`src/rtl/neuron_core_wb_slave.sv`:
```
// Wishbone slave front-end of the neuron core: maps bus cycles onto synapse DFFRAM, parameter registers or spike word.
// Latency: writes and register/spike reads ack one cycle after the request, RAM reads two; the bus is never left hanging.
module neuron_core_wb_slave #(
    parameter logic [31:0] PARAM_RST = 32'h0
) (
    input  logic        wb_clk_i,
    input  logic        wb_rst_n,
    input  logic        wbs_cyc_i,
    input  logic        wbs_stb_i,
    input  logic        wbs_we_i,
    input  logic [3:0]  wbs_sel_i,
    input  logic [31:0] wbs_adr_i,
    input  logic [31:0] wbs_dat_i,
    output logic        wbs_ack_o,
    output logic [31:0] wbs_dat_o,
    input  logic        synap_matrix,
    input  logic        param,
    input  logic        neuron_spike_out,
    input  logic [4:0]  param_num,
    output logic        ram_en,
    output logic [3:0]  ram_we,
    output logic [7:0]  ram_addr,
    output logic [31:0] ram_wdata,
    input  logic [31:0] ram_rdata,
    input  logic [31:0] spike_i,
    output logic [31:0] param0_o,
    output logic [31:0] param1_o,
    output logic [31:0] param2_o,
    output logic        param_upd_o
);

    typedef enum logic [1:0] {IDLE, RD_WAIT, ACK} state_t;

    state_t            state_q, state_d;
    logic              ack_q, ack_d;
    logic              upd_q, upd_d;
    logic [31:0]       dat_q, dat_d;
    logic [2:0][31:0]  param_q, param_d;

    logic       req;
    logic       idle_req;
    logic [1:0] param_idx;
    logic       unused_ok;

    assign req       = wbs_cyc_i & wbs_stb_i;
    assign idle_req  = (state_q == IDLE) & req;
    assign param_idx = wbs_adr_i[3:2];

    // RAM strobes are only driven while the request is being accepted; gated by reset so they drop immediately.
    assign ram_en    = wb_rst_n & idle_req & synap_matrix;
    assign ram_we    = (wb_rst_n & idle_req & synap_matrix & wbs_we_i) ? wbs_sel_i : 4'h0;
    assign ram_addr  = wbs_adr_i[9:2];
    assign ram_wdata = wbs_dat_i;

    assign unused_ok = ^{param_num, wbs_adr_i[31:10], wbs_adr_i[1:0]};

    always_comb begin
        state_d = state_q;
        dat_d   = dat_q;
        param_d = param_q;
        upd_d   = 1'b0;
        case (state_q)
            IDLE: begin
                if (req) begin
                    state_d = ACK;
                    if (synap_matrix) begin
                        if (!wbs_we_i) state_d = RD_WAIT;
                    end else if (param) begin
                        if (wbs_we_i) begin
                            upd_d = 1'b1;
                            for (int i = 0; i < 3; i++) begin
                                if (param_idx == 2'(i)) begin
                                    for (int k = 0; k < 4; k++) begin
                                        if (wbs_sel_i[k]) param_d[i][8*k +: 8] = wbs_dat_i[8*k +: 8];
                                    end
                                end
                            end
                        end else begin
                            dat_d = 32'h0;
                            for (int i = 0; i < 3; i++) begin
                                if (param_idx == 2'(i)) dat_d = param_q[i];
                            end
                        end
                    end else if (neuron_spike_out) begin
                        if (!wbs_we_i) dat_d = spike_i;
                    end else begin
                        if (!wbs_we_i) dat_d = 32'h0;
                    end
                end
            end
            RD_WAIT: begin
                // Master gave up the cycle: drop the read without acking.
                if (!wbs_cyc_i) begin
                    state_d = IDLE;
                end else begin
                    dat_d   = ram_rdata;
                    state_d = ACK;
                end
            end
            ACK:     state_d = IDLE;
            default: state_d = IDLE;
        endcase
        ack_d = (state_d == ACK);
    end

    always_ff @(posedge wb_clk_i or negedge wb_rst_n) begin
        if (!wb_rst_n) begin
            state_q <= IDLE;
            ack_q   <= 1'b0;
            upd_q   <= 1'b0;
            dat_q   <= 32'h0;
            param_q <= {3{PARAM_RST}};
        end else begin
            state_q <= state_d;
            ack_q   <= ack_d;
            upd_q   <= upd_d;
            dat_q   <= dat_d;
            param_q <= param_d;
        end
    end

    assign wbs_ack_o   = ack_q;
    assign wbs_dat_o   = dat_q;
    assign param_upd_o = upd_q;
    assign param0_o    = param_q[0];
    assign param1_o    = param_q[1];
    assign param2_o    = param_q[2];

endmodule

```
`config.mk`:
```
export PLATFORM = ihp-sg13g2
export DESIGN_NAME = neuron_core_wb_slave
export DESIGN_NICKNAME = d
export VERILOG_FILES = /design/src/rtl/neuron_core_wb_slave.sv
export SDC_FILE = /design/constraint.sdc
export NUM_CORES = 1
export LEC_CHECK = 0
export BUFFER_PORTS_ARGS = -buffer_cell sg13g2_buf_2
export CORE_MARGIN = 20
export CORE_UTILIZATION = 30
export DETAILED_ROUTE_END_ITERATION = 10
export PLACE_DENSITY = 0.53
export SETUP_SLACK_MARGIN = 0.4
export SLEW_MARGIN = 10
export SYNTH_ARGS = -nofsm -noshare
export SYNTH_HDL_FRONTEND = slang
export SYNTH_SLANG_ARGS = --single-unit
```
`constraint.sdc`:
```
create_clock -name wb_clk_i -period 1.3 [get_ports wb_clk_i]
set_clock_uncertainty 0.1 [all_clocks]
set_input_delay 0.065 -clock wb_clk_i [delete_from_list [all_inputs] [get_ports wb_clk_i]]
set_output_delay 0.065 -clock wb_clk_i [all_outputs]
set_load 0.01 [all_outputs]
```
==> out/qor.csv, run 1 <==
stage,metric,value,unit
setup_path,kind of end point of the critical path,output port,
power,PwrDens,669,mW/mm^2
timing,Tcrit/Tclk final,102,%
routing,WL final,38.0,mm
clocking,CTS Buffer Depth,3,
setup_path,crit path cell chain,nand2b_2 > buf_8 > nor2_2 > nand3_1 > buf_4 > nor2_2 > buf_2,
timing,fin. max-slew vios,0,
clocking,H-tree depth reported by CTS,5,
timing,Relative slew margins,90.1,%
timing,worst hold slack,-0.171,ns
setup_path,Reg-to-Reg Start,state_q[0],
setup_path,Critical-path top delay cell,dfrbpq_2,
global_route,initial antenna violation count,0,
place,final RePlAce weighted congestion,0.609,
clocking,latest clock arrival within the worst-skew pair,0.37,ns
clocking,# hold bufs at CTS,100,
floorplanning,die height,244,um
setup_path,Crit Path Class,flip-flop to output port,
setup_path,Worst path max stage delay,0.18,ns
setup_path,R2R Path End,param2_o[0],
final_layout,share of layout cells above drive strength 1,40.2,%
run_status,outcome,"finished, violations left",
setup_path,"Data required, critical path",1.13,ns
timing,setup repair after global routing missed its margin,yes,
yosys,Post-Synthesis Cell Area,0.0124,mm^2
setup_path,most frequent CP cell,nor2_2,
routing,first-pass iteration count of the detailed router,4,
routing,Via density,5.72,
setup_path,Worst Setup SP,wbs_ack_o,
yosys,Yosys Warn Count,1,
setup_path,WP data arrival,1.16,ns
power,Leakage Power,1530,nW
clocking,CTS Sinks,131,
floorplanning,Top-Level Pins,320,
timing,Final setup violation count,4,
routing,routed wl Metal4,551,um
routing,DRT iter0 DRCs,299,
final_layout,Final Non-Filler Cells,1078,
timing,"Hold Vio Cnt, Final",3,
routing,DR WL/cell,35.2,um
final_layout,cell area after layout,0.0193,mm^2
timing,max-fanout violation count,1,
global_route,pin count of the biggest net entering global routing,17,
power,Worst VDD drop,8.01,mV
place,dpl cell area,0.0153,mm^2
setup_path,worst-path fanout max,5,
place,DP Wirelength,28.3,mm
final_layout,# diodes,0,
setup_path,CP Launch Type,flip-flop,
global_route,gr ovfl total,0,
floorplanning,die area,0.0594,mm^2
timing,crit path time final,1.32,ns
routing,antenna-violating nets left,0,
floorplanning,n_taps,0,
global_route,GRT Util Overall,8.25,%
final_layout,fill count,2319,
yosys,"Avg Cell Area, Syn",19.9,um^2
setup_path,flop-to-flop setup slack,0,ns
min_path,hold-critical path depth,3,
timing,Slew @ Worst Pin,0.249,ns
routing,max layer used,Metal4,
floorplanning,std cell rows,53,
routing,# DRC,0,
yosys,"flops & latches, synth",131,
place,Cells after DPL,908,
routing,via count,6168,
setup_path,worst setup path end,ram_we[0],
final_layout,# nets final,1221,
timing,max frequency,755,MHz
floorplanning,die width,244,um
final_layout,synthesis-to-finish area growth,55.1,%
timing,Worst Slack Setup Final,-0.0238,ns
clocking,Worst-path clk slew,0.02,ns
clocking,CTS Buf Count,49,
yosys,Cells after Synth,625,
routing,Metal2 Wirelength,18.6,mm
yosys,syn nets,770,
place,DP Worst Slack,0.0570,ns
place,I/O Buffers,278,
floorplanning,initial cell density of the core,30.6,%
global_route,first-pass GRT wire length,53.8,mm
setup_path,Reg2Reg Depth,7,
routing,DR WL Metal3,18.8,mm
yosys,register area share after synthesis,51.6,%
global_route,vias in the first global route,6836,
clocking,TritonCTS clock tree,done,
job,maxcap violations,0,
floorplanning,area of the core,0.0407,mm^2
min_path,Hold Path Class,input port to flip-flop,
yosys,"Distinct cells, synth",20,
clocking,Root Driver,buf_8,
run_status,failing checks,"hold timing, fanout limit, setup timing",
[placed cells by master, fill, tap and decap left out, drive strengths merged]
master	count
nand2	17
nand2b	35
nor3	1
nor2b	35
dfrbpq	131
mux2	160
buf	445
a221oi	32
nor4	4
dlygate4sd3	100
nand3	33
nor2	11
a21oi	2
a21o	1
inv	7
o21ai	64
[kinds of logic after synthesis]
group                  after synthesis  synth area share (%)
AOI/OAI and AO/OA                   99                  8.65
buffers and inverters               99                  6.52
DFF                                131                  51.6
muxes                              160                  23.3
and+or+nand+nor                    136                  9.92
[report_power, final]
group,internal [W],switching (W),total (W)
clock network,0.00366,0.00152,0.00518
registers,0.00597,0.000164,0.00613
logic,0.000917,0.000685,0.00160
total,0.0105,0.00237,0.0129
[Yosys cell counts]
cell | count | area share [%]
nand2b_1 | 33 | 2.4
mux2_1 | 160 | 23
nor2b_1 | 35 | 2.6
buf_1 | 75 | 4.4
nand2_1 | 17 | 0.99
a21o_1 | 1 | 0.10
nand3_1 | 33 | 2.4
buf_8 | 1 | 0.19
nand2b_2 | 2 | 0.23
a21oi_1 | 2 | 0.15
o21ai_1 | 64 | 4.7
nor4_2 | 3 | 0.53
a221oi_1 | 32 | 3.7
nor3_1 | 1 | 0.073
nor4_1 | 1 | 0.088
buf_4 | 9 | 1.1
dfrbpq_1 | 131 | 52
inv_1 | 4 | 0.18
nor2_1 | 11 | 0.64
buf_2 | 10 | 0.73
[final cells by class]
type | count | area, um^2 | area share [%]
clock buffers | 50 | 1510 | 7.83
clock inverters | 3 | 16.3 | 0.0846
inverters | 4 | 23.6 | 0.122
multi-input cells | 395 | 5260 | 27.2
flip-flops and latches | 131 | 6440 | 33.4
repair buffers | 495 | 6050 | 31.3
[flip-flops by register name, indices dropped and copies added, names as in the netlist]
name	cells
param0_o	32
param1_o	32
param2_o	32
param_upd_o	1
state_q	1
wbs_ack_o	1
wbs_dat_o	32
[worst min path at each step]
stage,startpoint,end
3_3_place_gp,wbs_adr_i[4],ram_addr[2]
3_5_place_dp,wbs_adr_i[4],ram_addr[2]
5_1_grt,wbs_stb_i,wbs_ack_o
6_report,wbs_stb_i,wbs_ack_o
4_1_cts,wbs_stb_i,wbs_ack_o
2_1_floorplan,wb_rst_n,param0_o[0]
[critical path, delay by kind of cell, from the launching register on]
family,cells,cell delay (ns)
flops,1,0.18
simple gates,4,0.30
buf+inv,3,0.30
[through the flow]
| step | setup TNS [ns] | total power, W | utilization (%) |
|---|---|---|---|
| 3_5_place_dp | 0 | 0.00747 | 37.5 |
| 3_3_place_gp | 0 | 0.00747 | 37.5 |
| 4_1_cts | -0.608 | 0.0129 | 45.7 |
| 2_1_floorplan | 0 | 0.00674 | - |
| 6_report | -0.0675 | 0.0129 | 47.4 |
| 5_1_grt | -4.97 | 0.0133 | 47.4 |
[what timing repair did]
item,4_1_cts,5_1_grt
cloned,0,0
gates resized for setup,22,86
setup endpoints to repair,136,149
pin swaps,9,29
endpoints found under the hold margin,131,3
setup buffers,10,7
[layer usage]
metal,GRT usage (%),vias up
Metal1,-,3206
Metal2,18.7,2879
Metal3,14.7,83
Metal4,0,0
Metal5,0,-
(Power assumes the default switching activity.)
==> inputs of run 2 (changes only) <==
--- a/config.mk
+++ b/config.mk
@@ -10,6 +10,7 @@
 export CORE_UTILIZATION = 30
 export DETAILED_ROUTE_END_ITERATION = 10
 export PLACE_DENSITY = 0.53
+export REMOVE_ABC_BUFFERS = 1
 export SETUP_SLACK_MARGIN = 0.4
 export SLEW_MARGIN = 10
 export SYNTH_ARGS = -nofsm -noshare
==> out/qor.csv, run 2 (same netlist as run 1, synthesis figures left out) <==
stage,metric,value,unit
clocking,CTS Buf Count,49,
timing,Slew @ Worst Pin,0.244,ns
final_layout,# diodes,0,
global_route,gr ovfl total,0,
global_route,vias in the first global route,6636,
timing,Final setup violation count,0,
final_layout,share of layout cells above drive strength 1,39.5,%
clocking,CTS Sinks,131,
final_layout,Final Non-Filler Cells,1078,
setup_path,WP data arrival,1.11,ns
run_status,outcome,"finished, violations left",
setup_path,"Largest delay share family, worst path",buffers and inverters,
floorplanning,n_taps,0,
setup_path,"Data required, critical path",1.13,ns
routing,routed wl Metal4,766,um
timing,setup repair after global routing missed its margin,yes,
routing,# DRC,0,
min_path,Hold Path Class,input port to flip-flop,
timing,max-fanout violation count,1,
routing,DR WL/cell,35.1,um
clocking,CTS Buffer Depth,3,
place,final RePlAce weighted congestion,0.564,
final_layout,fill count,2338,
min_path,hold-critical path depth,3,
setup_path,Worst path max stage delay,0.18,ns
place,Cells after DPL,914,
global_route,pin count of the biggest net entering global routing,17,
routing,max layer used,Metal4,
setup_path,Reg2Reg Depth,7,
floorplanning,initial cell density of the core,30.6,%
timing,Tcrit/Tclk final,98.5,%
setup_path,worst-path fanout max,5,
setup_path,Crit path depth,7,
timing,crit path time final,1.28,ns
setup_path,Buf/Inv on CP,3,
floorplanning,std cell rows,53,
timing,Relative slew margins,90.3,%
power,PwrDens,675,mW/mm^2
final_layout,# nets final,1222,
floorplanning,die area,0.0594,mm^2
setup_path,most frequent CP cell,nor2_2,
routing,Via density,5.63,
routing,via count,6070,
timing,max frequency,781,MHz
setup_path,Crit Path Class,flip-flop to output port,
global_route,initial antenna violation count,0,
clocking,Root Driver,buf_8,
final_layout,synthesis-to-finish area growth,53.0,%
timing,"Hold Vio Cnt, Final",6,
final_layout,"most common cell after layout, fill and taps aside",buf_2,
clocking,Worst-path clk slew,0.02,ns
setup_path,CP Launch Type,flip-flop,
clocking,H-tree depth reported by CTS,5,
routing,WL final,37.9,mm
clocking,# hold bufs at CTS,99,
routing,Metal2 Wirelength,19.7,mm
setup_path,Critical-path top delay cell,dfrbpq_2,
power,total power,0.0128,W
floorplanning,Top-Level Pins,320,
setup_path,Worst Setup SP,wbs_ack_o,
floorplanning,die width,244,um
place,I/O Buffers,278,
place,DP Wirelength,28.9,mm
final_layout,most frequent cells in the layout,"306 x buf_2, 160 x mux2_1, 123 x dfrbpq_1, 99 x dlygate4sd3_1",
run_status,failing checks,"hold timing, fanout limit",
power,Worst VDD drop,6.04,mV
timing,worst hold slack,-0.173,ns
floorplanning,area of the core,0.0407,mm^2
floorplanning,die height,244,um
global_route,first-pass GRT wire length,53.5,mm
setup_path,kind of end point of the critical path,output port,
setup_path,crit path cell chain,nand2b_2 > buf_8 > nor2_2 > nand3_1 > buf_4 > nor2_2 > buf_2,
global_route,GRT Util Overall,8.21,%
routing,antenna-violating nets left,0,
power,Leakage Power,1530,nW
timing,fin. max-slew vios,0,
job,maxcap violations,0,
min_path,hold path start,wbs_stb_i,
clocking,latest clock arrival within the worst-skew pair,0.36,ns
clocking,TritonCTS clock tree,done,
setup_path,Reg-to-Reg Start,state_q[0],
routing,first-pass iteration count of the detailed router,4,
routing,DRT iter0 DRCs,235,
routing,DR WL Metal3,17.4,mm
-- run 2: changes by cell type in the layout (fill, tap and decap cells not counted), sizes merged --
cell	before	now
dlygate4sd3	100	99
buf	445	446
-- run 2: metrics by stage --
| step | TNS, ns | cell area (um^2) | utilization (%) | setup WS, ns |
|---|---|---|---|---|
| after floorplan | -41.08 | 11700 | - | -0.661 |
| after global placement | 0 | 15400 | 37.9 | 0.0527 |
| after detailed placement | 0 | 15400 | 38.0 | 0.0680 |
| after CTS | 0 | 18900 | 46.5 | 0.0191 |
| after global routing | -1.11 | 19000 | 46.8 | -0.0620 |
| final | 0 | 19000 | 46.8 | 0.0201 |
-- run 2: layout make-up --
| cell class | count | area [um^2] | share of cell area (%) |
|---|---|---|---|
| clock buffers | 49 | 1500 | 7.90 |
| clock inverters | 3 | 16.3 | 0.0858 |
| inverters | 4 | 21.8 | 0.114 |
| multi-input cells | 395 | 5270 | 27.7 |
| flip-flops and latches | 131 | 6430 | 33.8 |
| repair buffers | 496 | 5780 | 30.4 |
-- run 2: path summary, 6_finish.rpt --
| kind | to | slack, ns |
|---|---|---|
| worst max-delay path | ram_we[3] | 0.02 |
| worst min-delay path | wbs_ack_o | -0.17 |
| min in group asynchronous | param0_o[6] | 0.04 |
| worst max register to register | param2_o[29] | 0.03 |
| worst min register to register | wbs_dat_o[12] | 0.19 |
| max in group asynchronous | param1_o[27] | 0.60 |
-- run 2: where the power goes --
part	internal [W]	switching (W)
Sequential	0.00596	0.000153
Clock	0.00365	0.00151
Combinational	0.000890	0.000678
-- run 2: tightest hold or removal path: stages --
cell     delay, ns
buf_2         0.08
a21oi_1       0.08
nor2_1        0.03
-- run 2: what timing repair did --
item,in CTS,in global routing
hold endpoints to repair,131,6
setup buffers,12,1
pin swaps,16,21
endpoints found under the setup margin,136,143
gates resized for setup,44,18
-- run 2: metal layers --
layer,track usage [%],vias up
Metal5,0,-
Metal4,0.245,0
Metal3,13.6,76
Metal2,19.6,2788
Metal1,-,3206
==> inputs of run 3 (changes only) <==
--- a/config.mk
+++ b/config.mk
@@ -7,9 +7,9 @@
 export LEC_CHECK = 0
 export BUFFER_PORTS_ARGS = -buffer_cell sg13g2_buf_2
 export CORE_MARGIN = 20
-export CORE_UTILIZATION = 30
+export CORE_UTILIZATION = 50
 export DETAILED_ROUTE_END_ITERATION = 10
-export PLACE_DENSITY = 0.53
+export PLACE_DENSITY = 0.82
 export REMOVE_ABC_BUFFERS = 1
 export SETUP_SLACK_MARGIN = 0.4
 export SLEW_MARGIN = 10
==> out/qor.csv, run 3 (same netlist as run 1, synthesis figures left out) <==
stage,metric,value,unit
run_status,outcome,"finished, violations left",
run_status,failing checks,"hold timing, fanout limit, setup timing",
setup_path,CP Launch Type,flip-flop,
clocking,TritonCTS clock tree,done,
timing,setup repair after global routing missed its margin,yes,
routing,# DRC,0,
clocking,CTS Buf Count,49,
final_layout,# diodes,0,
routing,WL final,39.3,mm
floorplanning,std cell rows,41,
place,Cells after DPL,910,
clocking,Root Driver,buf_8,
routing,first-pass iteration count of the detailed router,5,
routing,via count,6733,
routing,DR WL/cell,36.3,um
final_layout,synthesis-to-finish area growth,54.4,%
setup_path,"Data required, critical path",1.13,ns
floorplanning,die height,198,um
floorplanning,Top-Level Pins,320,
power,Seq pwr share,47.6,%
power,switching pwr,0.00238,W
clocking,Worst-path clk slew,0.02,ns
setup_path,Critical-path top delay cell,dfrbpq_2,
power,P_int,0.0105,W
setup_path,Crit Path Class,flip-flop to output port,
setup_path,kind of end point of the critical path,output port,
timing,max frequency,760,MHz
global_route,first-pass GRT wire length,54.4,mm
global_route,vias in the first global route,6565,
timing,Slew @ Worst Pin,0.237,ns
routing,Via density,6.22,
final_layout,Layout Utilization,78.7,%
clocking,# hold bufs at CTS,101,
setup_path,flop-to-flop setup slack,0.01,ns
routing,routed wl Metal4,3.10,mm
place,DP Wirelength,26.2,mm
global_route,gr ovfl total,0,
place,I/O Buffers,278,
final_layout,share of layout cells above drive strength 1,39.2,%
clocking,latest clock arrival within the worst-skew pair,0.36,ns
final_layout,Final Non-Filler Cells,1083,
timing,Worst Slack Setup Final,-0.0153,ns
floorplanning,area of the core,0.0244,mm^2
timing,Final setup violation count,1,
timing,fin. max-slew vios,0,
power,clock share of power,39.9,%
final_layout,# nets final,1227,
routing,DRT iter0 DRCs,597,
power,switching share of power,18.5,%
timing,worst hold slack,-0.0932,ns
timing,Tcrit/Tclk final,101,%
power,Leakage Power,549,nW
power,Gate power share,12.5,%
min_path,Hold Path Class,input port to flip-flop,
floorplanning,n_taps,0,
floorplanning,die width,198,um
setup_path,crit path cell chain,nand2b_2 > buf_2 > nor2_2 > nand3_1 > buf_4 > nor2_2 > buf_2,
timing,"Hold Vio Cnt, Final",4,
final_layout,most frequent cells in the layout,"301 x buf_2, 160 x mux2_1, 127 x dfrbpq_1, 100 x dlygate4sd3_1, 74 x buf_8",
timing,max-fanout violation count,1,
routing,Metal2 Wirelength,20.4,mm
clocking,H-tree depth reported by CTS,5,
timing,crit path time final,1.32,ns
clocking,CTS Sinks,131,
setup_path,Worst path max stage delay,0.18,ns
job,maxcap violations,0,
place,final RePlAce weighted congestion,0.598,
timing,Relative slew margins,90.6,%
floorplanning,die area,0.0391,mm^2
global_route,GRT Util Overall,12.6,%
global_route,pin count of the biggest net entering global routing,17,
setup_path,WP data arrival,1.15,ns
power,Worst VDD drop,6.47,mV
power,PwrDens,670,mW/mm^2
routing,antenna-violating nets left,0,
routing,DR WL Metal3,15.8,mm
floorplanning,initial cell density of the core,51.0,%
final_layout,"most common cell after layout, fill and taps aside",buf_2,
global_route,initial antenna violation count,0,
clocking,CTS Buffer Depth,3,
setup_path,worst-path fanout max,5,
## run 3: cell types whose count changed in the layout (fill, tap and decap cells not counted), sizes merged
cell,delta
buf,+3
dlygate4sd3,+1
dlygate4sd2,+1
## run 3: per-stage QoR
| stage | TNS (ns) | instance area [um^2] | setup slack, ns | total power, W |
|---|---|---|---|---|
| 3_3_place_gp | 0 | 15200 | 0.0613 | 0.00741 |
| 3_5_place_dp | 0 | 15200 | 0.0452 | 0.00744 |
| 5_1_grt | -1.28 | 19200 | -0.0953 | 0.0132 |
| 4_1_cts | 0 | 18600 | 0.00320 | 0.0128 |
| 6_report | -0.0153 | 19200 | -0.0153 | 0.0129 |
| 2_1_floorplan | -41.08 | 11700 | -0.661 | 0.00663 |
## run 3: per-layer routing
layer   share of wire, %  vias up  global-route usage, %
Metal3                40      374                   18.2
Metal4               7.9        6                  0.799
Metal5              0.12        -                      0
Metal2                52     3130                   33.1
Metal1                 -     3223                      -
## run 3: power by group through the flow
stage | sequential (W) | clock [W] | combinational, W
after CTS | 0.00611 | 0.00514 | 0.00150
after global placement | 0.00614 | 0 | 0.00127
after floorplan | 0.00619 | 0 | 0.000433
after global routing | 0.00615 | 0.00537 | 0.00171
final | 0.00613 | 0.00514 | 0.00161
after detailed placement | 0.00615 | 0 | 0.00129
## run 3: final cells by class
cell class / count / area [um^2]
sequential: 131 / 6420
fill: 852 / 5190
clock buffer: 49 / 1500
clock inverter: 3 / 16.3
inverter: 4 / 21.8
multi-input combinational: 395 / 5260
timing repair buffer: 501 / 5980
## run 3: timing repair
action | CTS | global route
pin swaps | 9 | 17
setup endpoints to repair | 133 | 196
resized for setup | 37 | 64
setup buffers | 6 | 14
hold endpoints to repair | 136 | 4
## run 3: path summary, 6_finish.rpt
check	start	depth (start not counted)	end
min in group asynchronous	wb_rst_n	3	param1_o[6]
hold reg to reg	wbs_dat_o[1]	2	wbs_dat_o[1]
setup reg to reg	state_q[0]	7	param0_o[15]
max in group asynchronous	wb_rst_n	4	param0_o[20]
hold / removal	wbs_cyc_i	4	param_upd_o
setup / recovery	wbs_ack_o	7	ram_we[2]
## run 3: critical path: cells and delay by family, from the launching register on
kind                   cells  cell delay, ns
buffers and inverters      3            0.31
and+or+nand+nor            4            0.29
DFF                        1            0.18
